### config.mk
export PLATFORM = ihp-sg13g2
export DESIGN_NAME = alu_mc
export DESIGN_NICKNAME = d
export VERILOG_FILES = /design/src/rtl/alu_mc.sv
export SDC_FILE = /design/constraint.sdc
export NUM_CORES = 1
export LEC_CHECK = 0
export BUFFER_PORTS_ARGS = -buffer_cell sg13g2_buf_2
export CAP_MARGIN = 25
export CORE_UTILIZATION = 28
export CTS_BUF_LIST = sg13g2_buf_8
export DETAILED_ROUTE_END_ITERATION = 12
export PLACE_DENSITY = 0.52
export SLEW_MARGIN = 10
export SYNTH_ARGS = -nofsm -noshare
export SYNTH_HDL_FRONTEND = slang
export SYNTH_SLANG_ARGS = --single-unit
### constraint.sdc
create_clock -name clk -period 3.5 [get_ports clk]
set_clock_uncertainty 0.2 [all_clocks]
set_input_delay 0.525 -clock clk [delete_from_list [all_inputs] [get_ports clk]]
set_output_delay 0.525 -clock clk [all_outputs]
set_load 0.01 [all_outputs]
### src/rtl/alu_mc.sv
// rtl/alu_mc.sv - multi-cycle ALU with valid/ready handshakes, registered flags, iterative MUL/DIV
//
// Ports:
//   clk, rst              rising-edge clock, synchronous active-high reset
//   in_valid / in_ready   request handshake; op, a, b, shamt captured on acceptance
//   op [3:0]              0 ADD, 1 SUB, 2 SLL, 3 SRL, 4 OR, 5 AND, 6 ADDN, 7 ADDZ, 8 MUL, 9 DIV
//   a, b [WIDTH-1:0]      operands
//   shamt [SHW-1:0]       shift amount for SLL/SRL
//   out_valid / out_ready response handshake; outputs held stable while out_valid && !out_ready
//   result                single-cycle op result
//   hi, lo                MUL high/low half, DIV remainder/quotient
//   zer, neg, car, ovf    registered status flags of the last completed op
//   dz                    last DIV had a zero divisor

module alu_mc #(
    parameter int WIDTH = 16,
    parameter int SHW   = $clog2(WIDTH)
) (
    input  logic             clk,
    input  logic             rst,
    input  logic             in_valid,
    output logic             in_ready,
    input  logic [3:0]       op,
    input  logic [WIDTH-1:0] a,
    input  logic [WIDTH-1:0] b,
    input  logic [SHW-1:0]   shamt,
    output logic             out_valid,
    input  logic             out_ready,
    output logic [WIDTH-1:0] result,
    output logic [WIDTH-1:0] hi,
    output logic [WIDTH-1:0] lo,
    output logic             zer,
    output logic             neg,
    output logic             car,
    output logic             ovf,
    output logic             dz
);

    typedef enum logic [1:0] {S_IDLE, S_MUL, S_DIV, S_DONE} state_t;

    state_t state, state_nxt;

    // Iterative engine: work_hi/work_lo hold partial product (MUL) or
    // remainder/shifting dividend-quotient (DIV); opnd holds multiplicand or divisor.
    logic [WIDTH:0]   work_hi;
    logic [WIDTH-1:0] work_lo;
    logic [WIDTH-1:0] opnd;
    logic [SHW-1:0]   iter;

    logic accept;
    logic last_iter;

    assign in_ready  = (state == S_IDLE);
    assign out_valid = (state == S_DONE);
    assign accept    = in_valid && in_ready;
    assign last_iter = (iter == SHW'(WIDTH - 1));

    // ---------------------------------------------------------------
    // FSM
    // ---------------------------------------------------------------
    always_ff @(posedge clk) begin
        if (rst) state <= S_IDLE;
        else     state <= state_nxt;
    end

    always_comb begin
        state_nxt = state;
        case (state)
            S_IDLE: begin
                if (accept) begin
                    if (op == 4'd8)      state_nxt = S_MUL;
                    else if (op == 4'd9) state_nxt = S_DIV;
                    else                 state_nxt = S_DONE;
                end
            end
            S_MUL, S_DIV: if (last_iter) state_nxt = S_DONE;
            S_DONE:       if (out_ready) state_nxt = S_IDLE;
            default:      state_nxt = S_IDLE;
        endcase
    end

    // ---------------------------------------------------------------
    // Single-cycle ops
    // ---------------------------------------------------------------
    logic [WIDTH:0]   sum, diff, sll_full;
    logic             add_ovf, sub_ovf;
    logic [WIDTH-1:0] alu_res;
    logic             alu_car, alu_ovf;

    always_comb begin
        sum      = {1'b0, a} + {1'b0, b};
        diff     = {1'b0, a} - {1'b0, b};
        // Bit WIDTH of the widened shift is the last bit pushed out (0 when shamt=0).
        sll_full = {1'b0, a} << shamt;
        add_ovf  = (a[WIDTH-1] == b[WIDTH-1]) && (sum[WIDTH-1] != a[WIDTH-1]);
        sub_ovf  = (a[WIDTH-1] != b[WIDTH-1]) && (diff[WIDTH-1] != a[WIDTH-1]);

        alu_res = '0;
        alu_car = 1'b0;
        alu_ovf = 1'b0;
        case (op)
            4'd0: begin alu_res = sum[WIDTH-1:0];  alu_car = sum[WIDTH];   alu_ovf = add_ovf; end
            4'd1: begin alu_res = diff[WIDTH-1:0]; alu_car = ~diff[WIDTH]; alu_ovf = sub_ovf; end
            4'd2: begin alu_res = sll_full[WIDTH-1:0]; alu_car = sll_full[WIDTH]; end
            4'd3: alu_res = a >> shamt;
            4'd4: alu_res = a | b;
            4'd5: alu_res = a & b;
            4'd6: begin
                if (neg) begin alu_res = sum[WIDTH-1:0]; alu_car = sum[WIDTH]; alu_ovf = add_ovf; end
                else     alu_res = a;
            end
            4'd7: begin
                if (zer) begin alu_res = sum[WIDTH-1:0]; alu_car = sum[WIDTH]; alu_ovf = add_ovf; end
                else     alu_res = a;
            end
            default: alu_res = '0;
        endcase
    end

    // ---------------------------------------------------------------
    // One MUL / DIV iteration
    // ---------------------------------------------------------------
    logic [WIDTH:0]   mul_sum;
    logic [WIDTH:0]   div_shift, div_sub;
    logic             div_ge;
    logic [WIDTH:0]   it_hi;
    logic [WIDTH-1:0] it_lo;

    always_comb begin
        // Shift-add: add multiplicand when the current multiplier LSB is set,
        // then shift the {partial, multiplier} pair right by one.
        mul_sum   = work_hi + (work_lo[0] ? {1'b0, opnd} : '0);
        // Restoring divide: shift the next dividend bit into the remainder and
        // subtract the divisor when it fits. A zero divisor always "fits",
        // which yields quotient all ones and remainder = dividend.
        div_shift = {work_hi[WIDTH-1:0], work_lo[WIDTH-1]};
        div_sub   = div_shift - {1'b0, opnd};
        div_ge    = (div_shift >= {1'b0, opnd});

        if (state == S_DIV) begin
            it_hi = div_ge ? div_sub : div_shift;
            it_lo = {work_lo[WIDTH-2:0], div_ge};
        end else begin
            it_hi = {1'b0, mul_sum[WIDTH:1]};
            it_lo = {mul_sum[0], work_lo[WIDTH-1:1]};
        end
    end

    // ---------------------------------------------------------------
    // Datapath and output registers
    // ---------------------------------------------------------------
    always_ff @(posedge clk) begin
        if (rst) begin
            result  <= '0;
            hi      <= '0;
            lo      <= '0;
            zer     <= 1'b0;
            neg     <= 1'b0;
            car     <= 1'b0;
            ovf     <= 1'b0;
            dz      <= 1'b0;
            work_hi <= '0;
            work_lo <= '0;
            opnd    <= '0;
            iter    <= '0;
        end else begin
            case (state)
                S_IDLE: begin
                    if (accept) begin
                        iter    <= '0;
                        work_hi <= '0;
                        if (op == 4'd8) begin
                            work_lo <= b;
                            opnd    <= a;
                        end else if (op == 4'd9) begin
                            work_lo <= a;
                            opnd    <= b;
                        end else if (op <= 4'd7) begin
                            result <= alu_res;
                            zer    <= (alu_res == '0);
                            neg    <= alu_res[WIDTH-1];
                            car    <= alu_car;
                            ovf    <= alu_ovf;
                            dz     <= 1'b0;
                        end else begin
                            // Unknown opcode: zero result, flags and hi/lo kept.
                            result <= '0;
                            dz     <= 1'b0;
                        end
                    end
                end
                S_MUL, S_DIV: begin
                    work_hi <= it_hi;
                    work_lo <= it_lo;
                    iter    <= iter + 1'b1;
                    if (last_iter) begin
                        hi  <= it_hi[WIDTH-1:0];
                        lo  <= it_lo;
                        zer <= (it_hi[WIDTH-1:0] == '0) && (it_lo == '0);
                        neg <= it_hi[WIDTH-1];
                        car <= 1'b0;
                        ovf <= 1'b0;
                        dz  <= (state == S_DIV) && (opnd == '0);
                    end
                end
                default: ;
            endcase
        end
    end

endmodule

## Yosys cells after proc, flatten, opt, wreduce, memory -nomap -nowiden

Index checks and enable logic that the tools add are counted.

| word-level totals | value |
|---|---|
| flip-flop bits (word level) | 108 |

| cells by class | value |
|---|---|
| add/subtract/negate cells | 5 |
| $lt $le $gt $ge | 2 |
| equal/unequal tests | 24 |
| shift operators | 2 |
| muxes and demuxes | 58 |
| bitwise operators | 5 |
| reduce and logical (&&, ||, !) cells | 22 |

Operator list:

| kind | count |
|---|---|
| $mux W16 | 10 |
| $pmux W16 S8 | 1 |
| $logic_not A16 Y1 | 4 |
| $mux W17 | 3 |
| $pmux W17 S2 | 1 |
| $pmux W16 S2 | 1 |
| $mux W1 | 28 |
| $add A16 B16 Y17 | 1 |
| $add A17 B16 Y17 | 1 |
| $ge A17 B16 Y1 | 1 |
| $shl A16 B4 Y17 | 1 |
| $sub A16 B16 Y17 | 1 |
| $sub A17 B16 Y17 | 1 |
| $and A16 B16 Y16 | 1 |
| $eq A4 B3 Y1 const B | 4 |
| $or A16 B16 Y16 | 1 |
| $shr A16 B4 Y16 | 1 |
| $eq A4 B4 Y1 const B | 3 |
| $pmux W1 S2 | 5 |
| $reduce_and A3 Y1 | 3 |
| $eq A4 B2 Y1 const B | 2 |
| $mux W2 | 4 |
| $pmux W4 S2 | 1 |
| $ne A2 B1 Y1 const B | 3 |
| 23 further kinds | 36 |

## Longest topological paths before layout

Gate-level depths: netlist of the first run.

| logic depth | value |
|---|---|
| depth in word-level cells | 10 |
| gate-level depth with buffers | 18 |
| depth with buffers taken out | 13 |

## Least setup slack after synthesis of the first run

Ideal clock, no wire load.

| timing path | value |
|---|---|
| path kind | input to register |
| start | input port a[0] |
| end | register zer |
| setup time | 0.116 ns |
| data arrival time | 2.390 ns |
| data required time | 3.184 ns |
| slack | 0.794 ns |
| stages | 16 |
| buffers on the path | 3 |
| cell sequence | buf_8 > nand2b_1 > a221oi_1 > or4_1 > buf_2 > nand4_1 > o21ai_1 > buf_2 > a22oi_1 > nor3_2 > mux2_1 > o21ai_1 > nand4_1 > or4_1 > nor4_1 > or3_1 |

| on the way | value |
|---|---|
| word-level cells in the longest chain between the ends | 9 |

RTL lines:

| item | RTL line | RTL |
|---|---|---|
| start, declared | 24 | `input logic [WIDTH-1:0] a,` |
| $add A16 B16 Y17 | 91 | `sum = {1'b0, a} + {1'b0, b};` |
| $mux W16, on equally long branches | 113, 109 |  |
| $pmux W16 S8 (*) | 101 | `case (op)` |
| $logic_not A16 Y1 (*) | 180 | `zer <= (alu_res == '0);` |
| $mux W1 (*) | 178 | `end else if (op <= 4'd7) begin` |
| $mux W1 (*) | 175 | `end else if (op == 4'd9) begin` |
| $mux W1 (*) | 172 | `if (op == 4'd8) begin` |
| $mux W1 (*) | 169 | `if (accept) begin` |
| $pmux W1 S2 (*) | 167 | `case (state)` |
| end signal, assigned | 180 |  |
| end signal, assigned | 199 | `zer <= (it_hi[WIDTH-1:0] == '0) && (it_lo == '0);` |
| end, declared | 32 | `output logic zer,` |

Mark *: on every way between the ends. The rest lies on a longest branch, timed or not. The select of a mux whose other input is x is not followed.
A chain may end at the register's enable or synchronous reset.

## Worst setup path in the final report of the first run

| timing path | value |
|---|---|
| start | register opnd[1] |
| end | register zer |

| on the way | value |
|---|---|
| word-level cells in the longest chain between the ends | 7 |

RTL lines:

| item | RTL line | RTL |
|---|---|---|
| start, declared | 47 | `logic [WIDTH-1:0] opnd;` |
| start signal, assigned | 164 | `opnd <= '0;` |
| start signal, assigned | 174 | `opnd <= a;` |
| start signal, assigned | 177 | `opnd <= b;` |
| $mux W16, or another cell as far along | 132 | `mul_sum = work_hi + (work_lo[0] ? {1'b0, opnd} : '0);` |
| $add A17 B16 Y17 / $mux W17 (equally long branches) | 132, 141 |  |
| $mux W17 | 140 | `if (state == S_DIV) begin` |
| $logic_not A16 Y1 | 199 |  |
| $logic_and A1 B1 Y1 (*) | 199 |  |
| $mux W1 (*) | 196 | `if (last_iter) begin` |
| $pmux W1 S2 (*) | 167 |  |

Marks and branches as above.

==> flow_summary.json, run 1 <==
{
  "status": "finished with violations",
  "violations": "fanout limit",
  "wl_um": 60700,
  "synth_mux_area_frac": 0.0791,
  "dp_hpwl_um": 50600,
  "crit_path_end_kind": "flop",
  "routabilityCongestion": 0.501,
  "n_fill_cell": 5389,
  "crit_top_cell": "a221oi_1",
  "synth_compound_area_frac": 0.196,
  "cts_num_sinks": 108,
  "swShare": 0.299,
  "crit_family": "simple AND/OR/NAND/NOR gates",
  "htreeDepth": 4,
  "fmax_ghz": 0.320,
  "r2r-end": "zer$_SDFFE_PP0P_",
  "vias_per_cell": 6.55,
  "ir_drop_mv": 4.06,
  "drc": 0,
  "maxCapViolCount": 0,
  "r2r-start": "opnd[1]$_SDFFE_PP0P_",
  "synth-simple-area-share": 0.321,
  "syn_inst": 1799,
  "ys_seq_elements": 108,
  "worst_pin_slew_ns": 0.582,
  "cp_data_arrival_time_ns": 3.05,
  "drive_gt1_frac": 0.0682,
  "crit_path_max_incr_delay_ns": 0.32,
  "fin_area_sq_um": 23200,
  "multi_input_area_sq_um": 14100,
  "dpl_cell_area_sq_um": 22800,
  "hp-class": "flop to flop",
  "relSlewSlack": 0.768,
  "cts_made_buffers": 17,
  "leakagePower_nw": 3380,
  "hold_path_end": "hi[7]$_SDFFE_PP0P_",
  "vias": 13100,
  "fin_crit_sh": 0.892,
  "slew_violations": 0,
  "r2r_slack_ns": 0.38,
  "io_pins": 99,
  "core_sq_um": 76700,
  "syn_area_sq_um": 21700,
  "power_frac_comb": 0.309,
  "yosysMostFrequentCell": "nor2_1",
  "setup_tns_ns": 0,
  "ys.flop_type": "dfrbpq_1",
  "final_nets": 2035,
  "p_clk_frac": 0.188,
  "antenna_cells": 0,
  "crit_chain": "nand2b_1 > a221oi_1 > o21ai_1 > nand4_1 > a221oi_1 > a21oi_2 > xnor2_1 > a221oi_1 > nand3b_1 > nor4_2 > nand4_1 > nor4_2 > buf_2 > or3_1",
  "crit_required_ns": 3.43,
  "netlist.area_leader.share": 0.244,
  "grt.total_usage": 0.0800,
  "clock_latency_ns": 0.25,
  "drv_fanout": 1,
  "clk_pin_slew_ns": 0.04,
  "synth.distinct_cells": 37,
  "seq_power_share": 0.503,
  "worstSetupPathType": "flop to flop",
  "dieArea_sq_um": 98100,
  "antenna_found_initial": 0,
  "port_buffers": 98,
  "fin_crit_ns": 3.12,
  "die_height_um": 313,
  "cts_setup_buffers": 0,
  "cts_resized": 0,
  "drt-pass1-iter-count": 5,
  "syn_area_per_cell_sq_um": 12.0,
  "cp_num_buf_inv": 1,
  "cts_tree": "built",
  "netlist.top_cell.by_area": "dfrbpq_1",
  "reg2reg_depth": 14,
  "finalHoldViolations": 0,
  "die_w_um": 313,
  "wl_per_cell_um": 30.4,
  "finalSetupViolCount": 0,
  "seq_area_sq_um": 5290,
  "yosys.area_share.xor_xnor": 0.0556,
  "power.density_nw_per_um2": 156,
  "yosys_warnings": 1,
  "cp_slowest_cell": "o21ai_1",
  "holdPathStages": 2,
  "cts_root_buf": "buf_8",
  "n_tap_cell": 0,
  "worstSetupStartpointType": "flop",
  "clock_path_buffers": 2,
  "power.switching_mw": 1.08,
  "drtAntennaViolNets": 0,
  "p_int_mw": 2.54,
  "critPathMaxFanout": 8,
  "grt_pass1_wl_um": 91600,
  "cts_hold_buf": 0,
  "min-delay-start": "hi[7]$_SDFFE_PP0P_",
  "dr.first_iter.drc_count": 879,
  "start_util": 0.283,
  "yosys-top-cells-count": "nor2_1, nand2_1, a21oi_1",
  "grt_pass1_vias": 12900,
  "area_growth_pct": 7.24,
  "gr-total-overflow": 0,
  "rows": 73,
  "synthTopCellsByArea": "dfrbpq_1, nor2_1, a21oi_1",
  "rsz0062_at_grt": "false",
  "grt_max_degree": 17,
  "synth_comb_area_leader": "simple AND/OR/NAND/NOR gates",
  "ys_seq_area_frac": 0.244
}
layout by cell type (no fill, tap or decap), types with 28 or more instances in the layout:
master	n
a221oi_1	38
nor2_1	246
mux2_1	63
nand3_1	53
tiehi	108
inv_1	55
nand2_1	217
xnor2_1	67
a21oi_1	192
dfrbpq_1	108
buf_1	186
nand2b_1	47
a22oi_1	49
nor3_1	67
nor2b_1	39
o21ai_1	115
a21o_1	28
buf_2	107
and2_1	40
sequential cells by signal, summed over array words and instances (netlist names):
signal and flops:
zer 1, dz 1, iter 4, ovf 1, lo 16, state 2, hi 16, opnd 16
result 16, car 1, work_hi 17, neg 1, work_lo 16
worst register-to-register path: cells and delay by family (launching register included):
family	cells	stage delay, ns
AND/OR/NAND/NOR	7	1.18
AO/OA/AOI/OAI	5	1.06
flip-flops	1	0.28
XOR/XNOR	1	0.15
buffers and inverters	1	0.15
layout make-up:
cell class                      instances  area share
Clock buffer                           17      0.0173
Timing Repair Buffer                  293      0.0998
Multi-Input combinational cell       1411       0.608
Clock inverter                          4    0.000937
Tie cell                              108      0.0337
Sequential cell                       108       0.228
Inverter                               52      0.0123
metal layers:
layer | global-route usage | vias up | wire length (um)
Metal5 | 0 | - | 84
Metal4 | 0.00341 | 17 | 3600
Metal3 | 0.130 | 474 | 27400
Metal2 | 0.193 | 6076 | 29600
Metal1 | - | 6496 | -
worst max-delay path by stage:
stage	start	endpoint	slack, ns	depth (start not counted)
finish	opnd[1]$_SDFFE_PP0P_	zer$_SDFFE_PP0P_	0.38	14
global route	opnd[1]$_SDFFE_PP0P_	zer$_SDFFE_PP0P_	0.14	14
CTS	opnd[1]$_SDFFE_PP0P_	zer$_SDFFE_PP0P_	0.39	14
detailed placement	shamt[0]	zer$_SDFFE_PP0P_	0.24	16
global placement	shamt[0]	zer$_SDFFE_PP0P_	0.26	16
floorplan	a[0]	zer$_SDFFE_PP0P_	0.79	16
through the flow:
stage	util	hold WS (ns)	std cells	power [mW]	setup slack [ns]
final	0.303	0.0971	1993	3.63	0.380
after global routing	0.303	0.122	1993	3.83	0.138
after CTS	0.303	0.100	1993	3.64	0.394
after detailed placement	0.298	0.0899	1972	2.95	0.236
after global placement	0.298	0.0882	1972	2.95	0.257
after floorplan	-	0.0831	1906	2.63	0.794
cell families after synthesis:
family                 Yosys count
multiplexers                    78
other                            1
AO/OA/AOI/OAI                  424
flip-flops                     108
XOR/XNOR                        83
AND/OR/NAND/NOR                826
buffers and inverters          279
power groups by stage:
stage / logic, mW / registers (mW) / clock network, mW
after floorplan: 0.817 / 1.81 / 0
after global placement: 1.11 / 1.84 / 0
after detailed placement: 1.11 / 1.84 / 0
after CTS: 1.11 / 1.82 / 0.706
after global routing: 1.24 / 1.83 / 0.753
final: 1.12 / 1.82 / 0.683
(Power assumes the default switching activity.)
==> run 2: changes to the inputs <==
Settings changed: CELL_PAD_IN_SITES_DETAIL_PLACEMENT from default to 0, CELL_PAD_IN_SITES_GLOBAL_PLACEMENT from default to 2, PLACE_DENSITY 0.52 to 0.72.
==> flow_summary.json, run 2 (synthesis gave the netlist of run 1 again) <==
{
  "cp_data_arrival_time_ns": 3.07,
  "critPathMaxFanout": 8,
  "crit_path_end_kind": "flop",
  "leakagePower_nw": 3380,
  "clock_latency_ns": 0.24,
  "grt_max_degree": 17,
  "rsz0062_at_grt": "false",
  "setup_tns_ns": 0,
  "ir_drop_mv": 2.64,
  "worst_pin_slew_ns": 0.439,
  "relSlewSlack": 0.825,
  "top_register": "work_hi",
  "area_growth_pct": 7.45,
  "die_w_um": 313,
  "slew_violations": 0,
  "power_mw": 3.65,
  "finalHoldViolations": 0,
  "vias_per_cell": 6.53,
  "hp-class": "flop to flop",
  "final_util": 0.304,
  "io_pins": 99,
  "dp_hpwl_um": 53300,
  "wl_um": 63500,
  "drc": 0,
  "worstSetupPathType": "flop to flop",
  "drt-pass1-iter-count": 5,
  "final_cell_mix": "nor2_1, nand2_1, a21oi_1",
  "drive_gt1_frac": 0.0691,
  "fmax_ghz": 0.317,
  "grt.total_usage": 0.0844,
  "crit_required_ns": 3.42,
  "cts_setup_buffers": 0,
  "largest_register_ffs": 17,
  "vias": 13000,
  "clk_pin_slew_ns": 0.04,
  "htreeDepth": 4,
  "final_nets": 2040,
  "cts_tree": "built",
  "violations": "fanout limit",
  "cts_num_sinks": 108,
  "n_fill_cell": 5385,
  "core_sq_um": 76700,
  "reg2reg_depth": 15,
  "final_common_cell": "nor2_1",
  "fin_crit_sh": 0.901,
  "drtAntennaViolNets": 0,
  "port_buffers": 98,
  "maxCapViolCount": 0,
  "routabilityCongestion": 0.507,
  "cts_hold_buf": 0,
  "cts_made_buffers": 17,
  "drv_fanout": 1,
  "worstSetupStartpointType": "flop",
  "power.density_nw_per_um2": 157,
  "n_tap_cell": 0,
  "cts_resized": 0,
  "finalSetupViolCount": 0,
  "die_height_um": 313,
  "status": "finished with violations",
  "rows": 73,
  "clock_path_buffers": 2,
  "gr-total-overflow": 0,
  "wl_per_cell_um": 31.8,
  "start_util": 0.283,
  "dr.first_iter.drc_count": 887,
  "antenna_cells": 0,
  "fin_crit_ns": 3.15,
  "cts_root_buf": "buf_8",
  "holdPathStages": 2,
  "grt_pass1_vias": 13000,
  "antenna_found_initial": 0,
  "dieArea_sq_um": 98100,
  "grt_pass1_wl_um": 95700
}
-- run 2: cell count changes in the layout (fill, tap and decap cells not counted) --
cell	change
buf_1	+3
buf_4	+1
buf_2	+1
-- run 2: area by class of cell --
| type | count | area, sq um | area share |
|---|---|---|---|
| sequential | 108 | 5290 | 0.227 |
| timing repair buffer | 298 | 2370 | 0.102 |
| clock inverter | 4 | 21.8 | 0.000935 |
| tie | 108 | 784 | 0.0337 |
| clock buffer | 17 | 401 | 0.0172 |
| multi-input combinational | 1411 | 14100 | 0.607 |
| inverter | 52 | 285 | 0.0122 |
-- run 2: metal layers --
metal,wire [um],share of wire,GRT usage
Metal5,22,0.00035,0
Metal3,28100,0.44,0.134
Metal4,3130,0.049,0.00375
Metal2,32300,0.51,0.206
-- run 2: power breakdown --
part,switching [mW],total (mW),internal [mW]
clock,0.328,0.689,0.359
combinational,0.714,1.13,0.414
sequential,0.0599,1.83,1.77
-- run 2: stage by stage --
stage / hold slack, ns / cell area [sq um] / instances / setup WS (ns)
final: 0.0984 / 23300 / 1998 / 0.348
after global routing: 0.118 / 23300 / 1998 / 0.0987
after CTS: 0.104 / 23300 / 1998 / 0.336
after detailed placement: 0.0936 / 22900 / 1977 / 0.262
after global placement: 0.0898 / 22900 / 1977 / 0.293
after floorplan: 0.0831 / 22400 / 1906 / 0.794
-- run 2: worst max-delay path, stage by stage (launching register included) --
cell and delay (ns):
dfrbpq_1 0.29, nor2b_1 0.17, a221oi_1 0.10, o21ai_1 0.33, a21o_1 0.20, a21oi_1 0.11, nor3_1 0.16, buf_1 0.22
nor2_1 0.09, xnor2_1 0.10, a21oi_1 0.20, nor4_1 0.24, nand4_1 0.26, nor4_2 0.14, buf_2 0.14, or3_1 0.08
-- run 2: final timing paths --
check | from | end | slack [ns]
worst max-delay path | opnd[1]$_SDFFE_PP0P_ | zer$_SDFFE_PP0P_ | 0.35
worst min-delay path | hi[5]$_SDFFE_PP0P_ | hi[5]$_SDFFE_PP0P_ | 0.1
worst max register to register | opnd[1]$_SDFFE_PP0P_ | zer$_SDFFE_PP0P_ | 0.35
worst min register to register | hi[5]$_SDFFE_PP0P_ | hi[5]$_SDFFE_PP0P_ | 0.1
==> run 3: changes to the inputs <==
Settings changed: MAX_ROUTING_LAYER from default to Metal4.
Clock period 3.5 ns to 4.1 ns, I/O delays scaled along.
==> flow_summary.json, run 3 (synthesis gave the netlist of run 1 again) <==
{
  "status": "finished with violations",
  "violations": "fanout limit",
  "wl_um": 62700,
  "dieArea_sq_um": 98100,
  "dp.cells": 1961,
  "dpl_cell_area_sq_um": 22700,
  "grt_max_degree": 17,
  "r2r-end": "zer$_SDFFE_PP0P_",
  "grt.total_usage": 0.114,
  "vias": 13000,
  "p_clk_frac": 0.193,
  "grt_pass1_wl_um": 94400,
  "crit_required_ns": 4.02,
  "worst_pin_slew_ns": 0.680,
  "critPathMaxFanout": 8,
  "setup_slack_ns": 0.841,
  "setup.worst_path.start": "b[2]",
  "cts_root_buf": "buf_8",
  "power_mw": 3.11,
  "finalSetupViolCount": 0,
  "relSlewSlack": 0.729,
  "fin_crit_sh": 0.795,
  "grt_pass1_vias": 13000,
  "worstSetupPathType": "input port to flop",
  "cts_resized": 0,
  "drc": 0,
  "clock_latency_ns": 0.25,
  "crit_end": "zer$_SDFFE_PP0P_",
  "finalHoldViolations": 0,
  "leakagePower_nw": 3380,
  "reg2reg_depth": 14,
  "htreeDepth": 4,
  "drive_gt1_frac": 0.0646,
  "fmax_ghz": 0.307,
  "power.switching_uw": 941,
  "rsz0062_at_grt": "false",
  "worstSetupStartpointType": "input port",
  "finalNonFillerCells": 1982,
  "io_pins": 99,
  "fin_crit_ns": 3.26,
  "hp-class": "flop to flop",
  "final_cell_mix": "nor2_1, nand2_1, a21oi_1",
  "drt-pass1-iter-count": 5,
  "area_growth_pct": 6.81,
  "antenna_cells": 0,
  "antenna_found_initial": 0,
  "cts_setup_buffers": 0,
  "wl_per_cell_um": 31.6,
  "cts_hold_buf": 0,
  "final_util": 0.302,
  "cp_data_arrival_time_ns": 3.18,
  "gr-total-overflow": 0,
  "port_buffers": 98,
  "drtAntennaViolNets": 0,
  "cts_tree": "built",
  "die_w_um": 313,
  "cts_made_buffers": 17,
  "clock_path_buffers": 2,
  "start_util": 0.283,
  "r2r-start": "opnd[0]$_SDFFE_PP0P_",
  "crit_path_max_incr_delay_ns": 0.25,
  "r2r_slack_ns": 0.99,
  "n_fill_cell": 5435,
  "pre_cts_ws_ns": 0.617,
  "power.density_nw_per_um2": 134,
  "clk_pin_slew_ns": 0.04,
  "slew_violations": 0,
  "whs_ns": 0.0964,
  "crit_path_end_kind": "flop",
  "final_nets": 2024,
  "core_sq_um": 76700,
  "cts_num_sinks": 108,
  "cp_slowest_cell": "o21ai_1",
  "vias_per_cell": 6.55,
  "seq_power_share": 0.501,
  "crit_chain": "buf_2 > buf_1 > inv_1 > a221oi_1 > or4_1 > nand4_1 > o21ai_1 > a22oi_1 > nor3_2 > mux2_1 > o21ai_1 > nand4_1 > or4_1 > nor4_1 > or3_1",
  "power_frac_comb": 0.306,
  "largest_register_ffs": 17,
  "setup_tns_ns": 0,
  "swShare": 0.303,
  "maxCapViolCount": 0,
  "die_height_um": 313,
  "n_tap_cell": 0,
  "top_register": "work_hi",
  "final_common_cell": "nor2_1",
  "ir_drop_mv": 2.78,
  "fin_area_sq_um": 23100,
  "drv_fanout": 1,
  "p_int_mw": 2.16,
  "routabilityCongestion": 0.654,
  "rows": 73,
  "dp_hpwl_um": 52500,
  "dr.first_iter.drc_count": 789
}
==> run 3: worst min path at each step <==
stage | from | end | slack [ns] | cells after the start
3_3_place_gp | hi[12]$_SDFFE_PP0P_ | hi[12]$_SDFFE_PP0P_ | 0.09 | 2
4_1_cts | hi[5]$_SDFFE_PP0P_ | hi[5]$_SDFFE_PP0P_ | 0.10 | 2
3_5_place_dp | hi[5]$_SDFFE_PP0P_ | hi[5]$_SDFFE_PP0P_ | 0.09 | 2
5_1_grt | hi[12]$_SDFFE_PP0P_ | hi[12]$_SDFFE_PP0P_ | 0.11 | 2
2_1_floorplan | work_hi[16]$_SDFFE_PP0P_ | work_hi[16]$_SDFFE_PP0P_ | 0.08 | 2
6_report | hi[5]$_SDFFE_PP0P_ | hi[5]$_SDFFE_PP0P_ | 0.1 | 2
==> run 3: critical path: cells and delay by family <==
kind | cells | cell delay, ns
simple gates | 7 | 1.24
compound gates | 4 | 0.77
buf+inv | 3 | 0.35
mux | 1 | 0.21
==> run 3: power by group through the flow <==
stage,combinational [mW],sequential [mW],clock (mW)
floorplan,0.697,1.55,0
global route,1.06,1.56,0.653
CTS,0.951,1.56,0.616
detailed placement,0.947,1.57,0
global placement,0.947,1.57,0
finish,0.952,1.56,0.599
==> run 3: layer usage <==
layer   vias up  wire length (um)  track usage
Metal5        -                 0            -
Metal4        0              2950      0.00380
Metal3      393             27800        0.131
Metal2     6116             31900        0.202
Metal1     6466                 -            -
==> run 3: area by class of cell <==
cell class / count / area (sq um) / share of cell area
clock buffer: 17 / 401 / 0.0173
clock inverter: 4 / 21.8 / 0.000941
inverter: 52 / 285 / 0.0123
multi-input combinational: 1411 / 14100 / 0.611
sequential: 108 / 5290 / 0.229
tie: 108 / 784 / 0.0339
timing repair buffer: 282 / 2230 / 0.0962
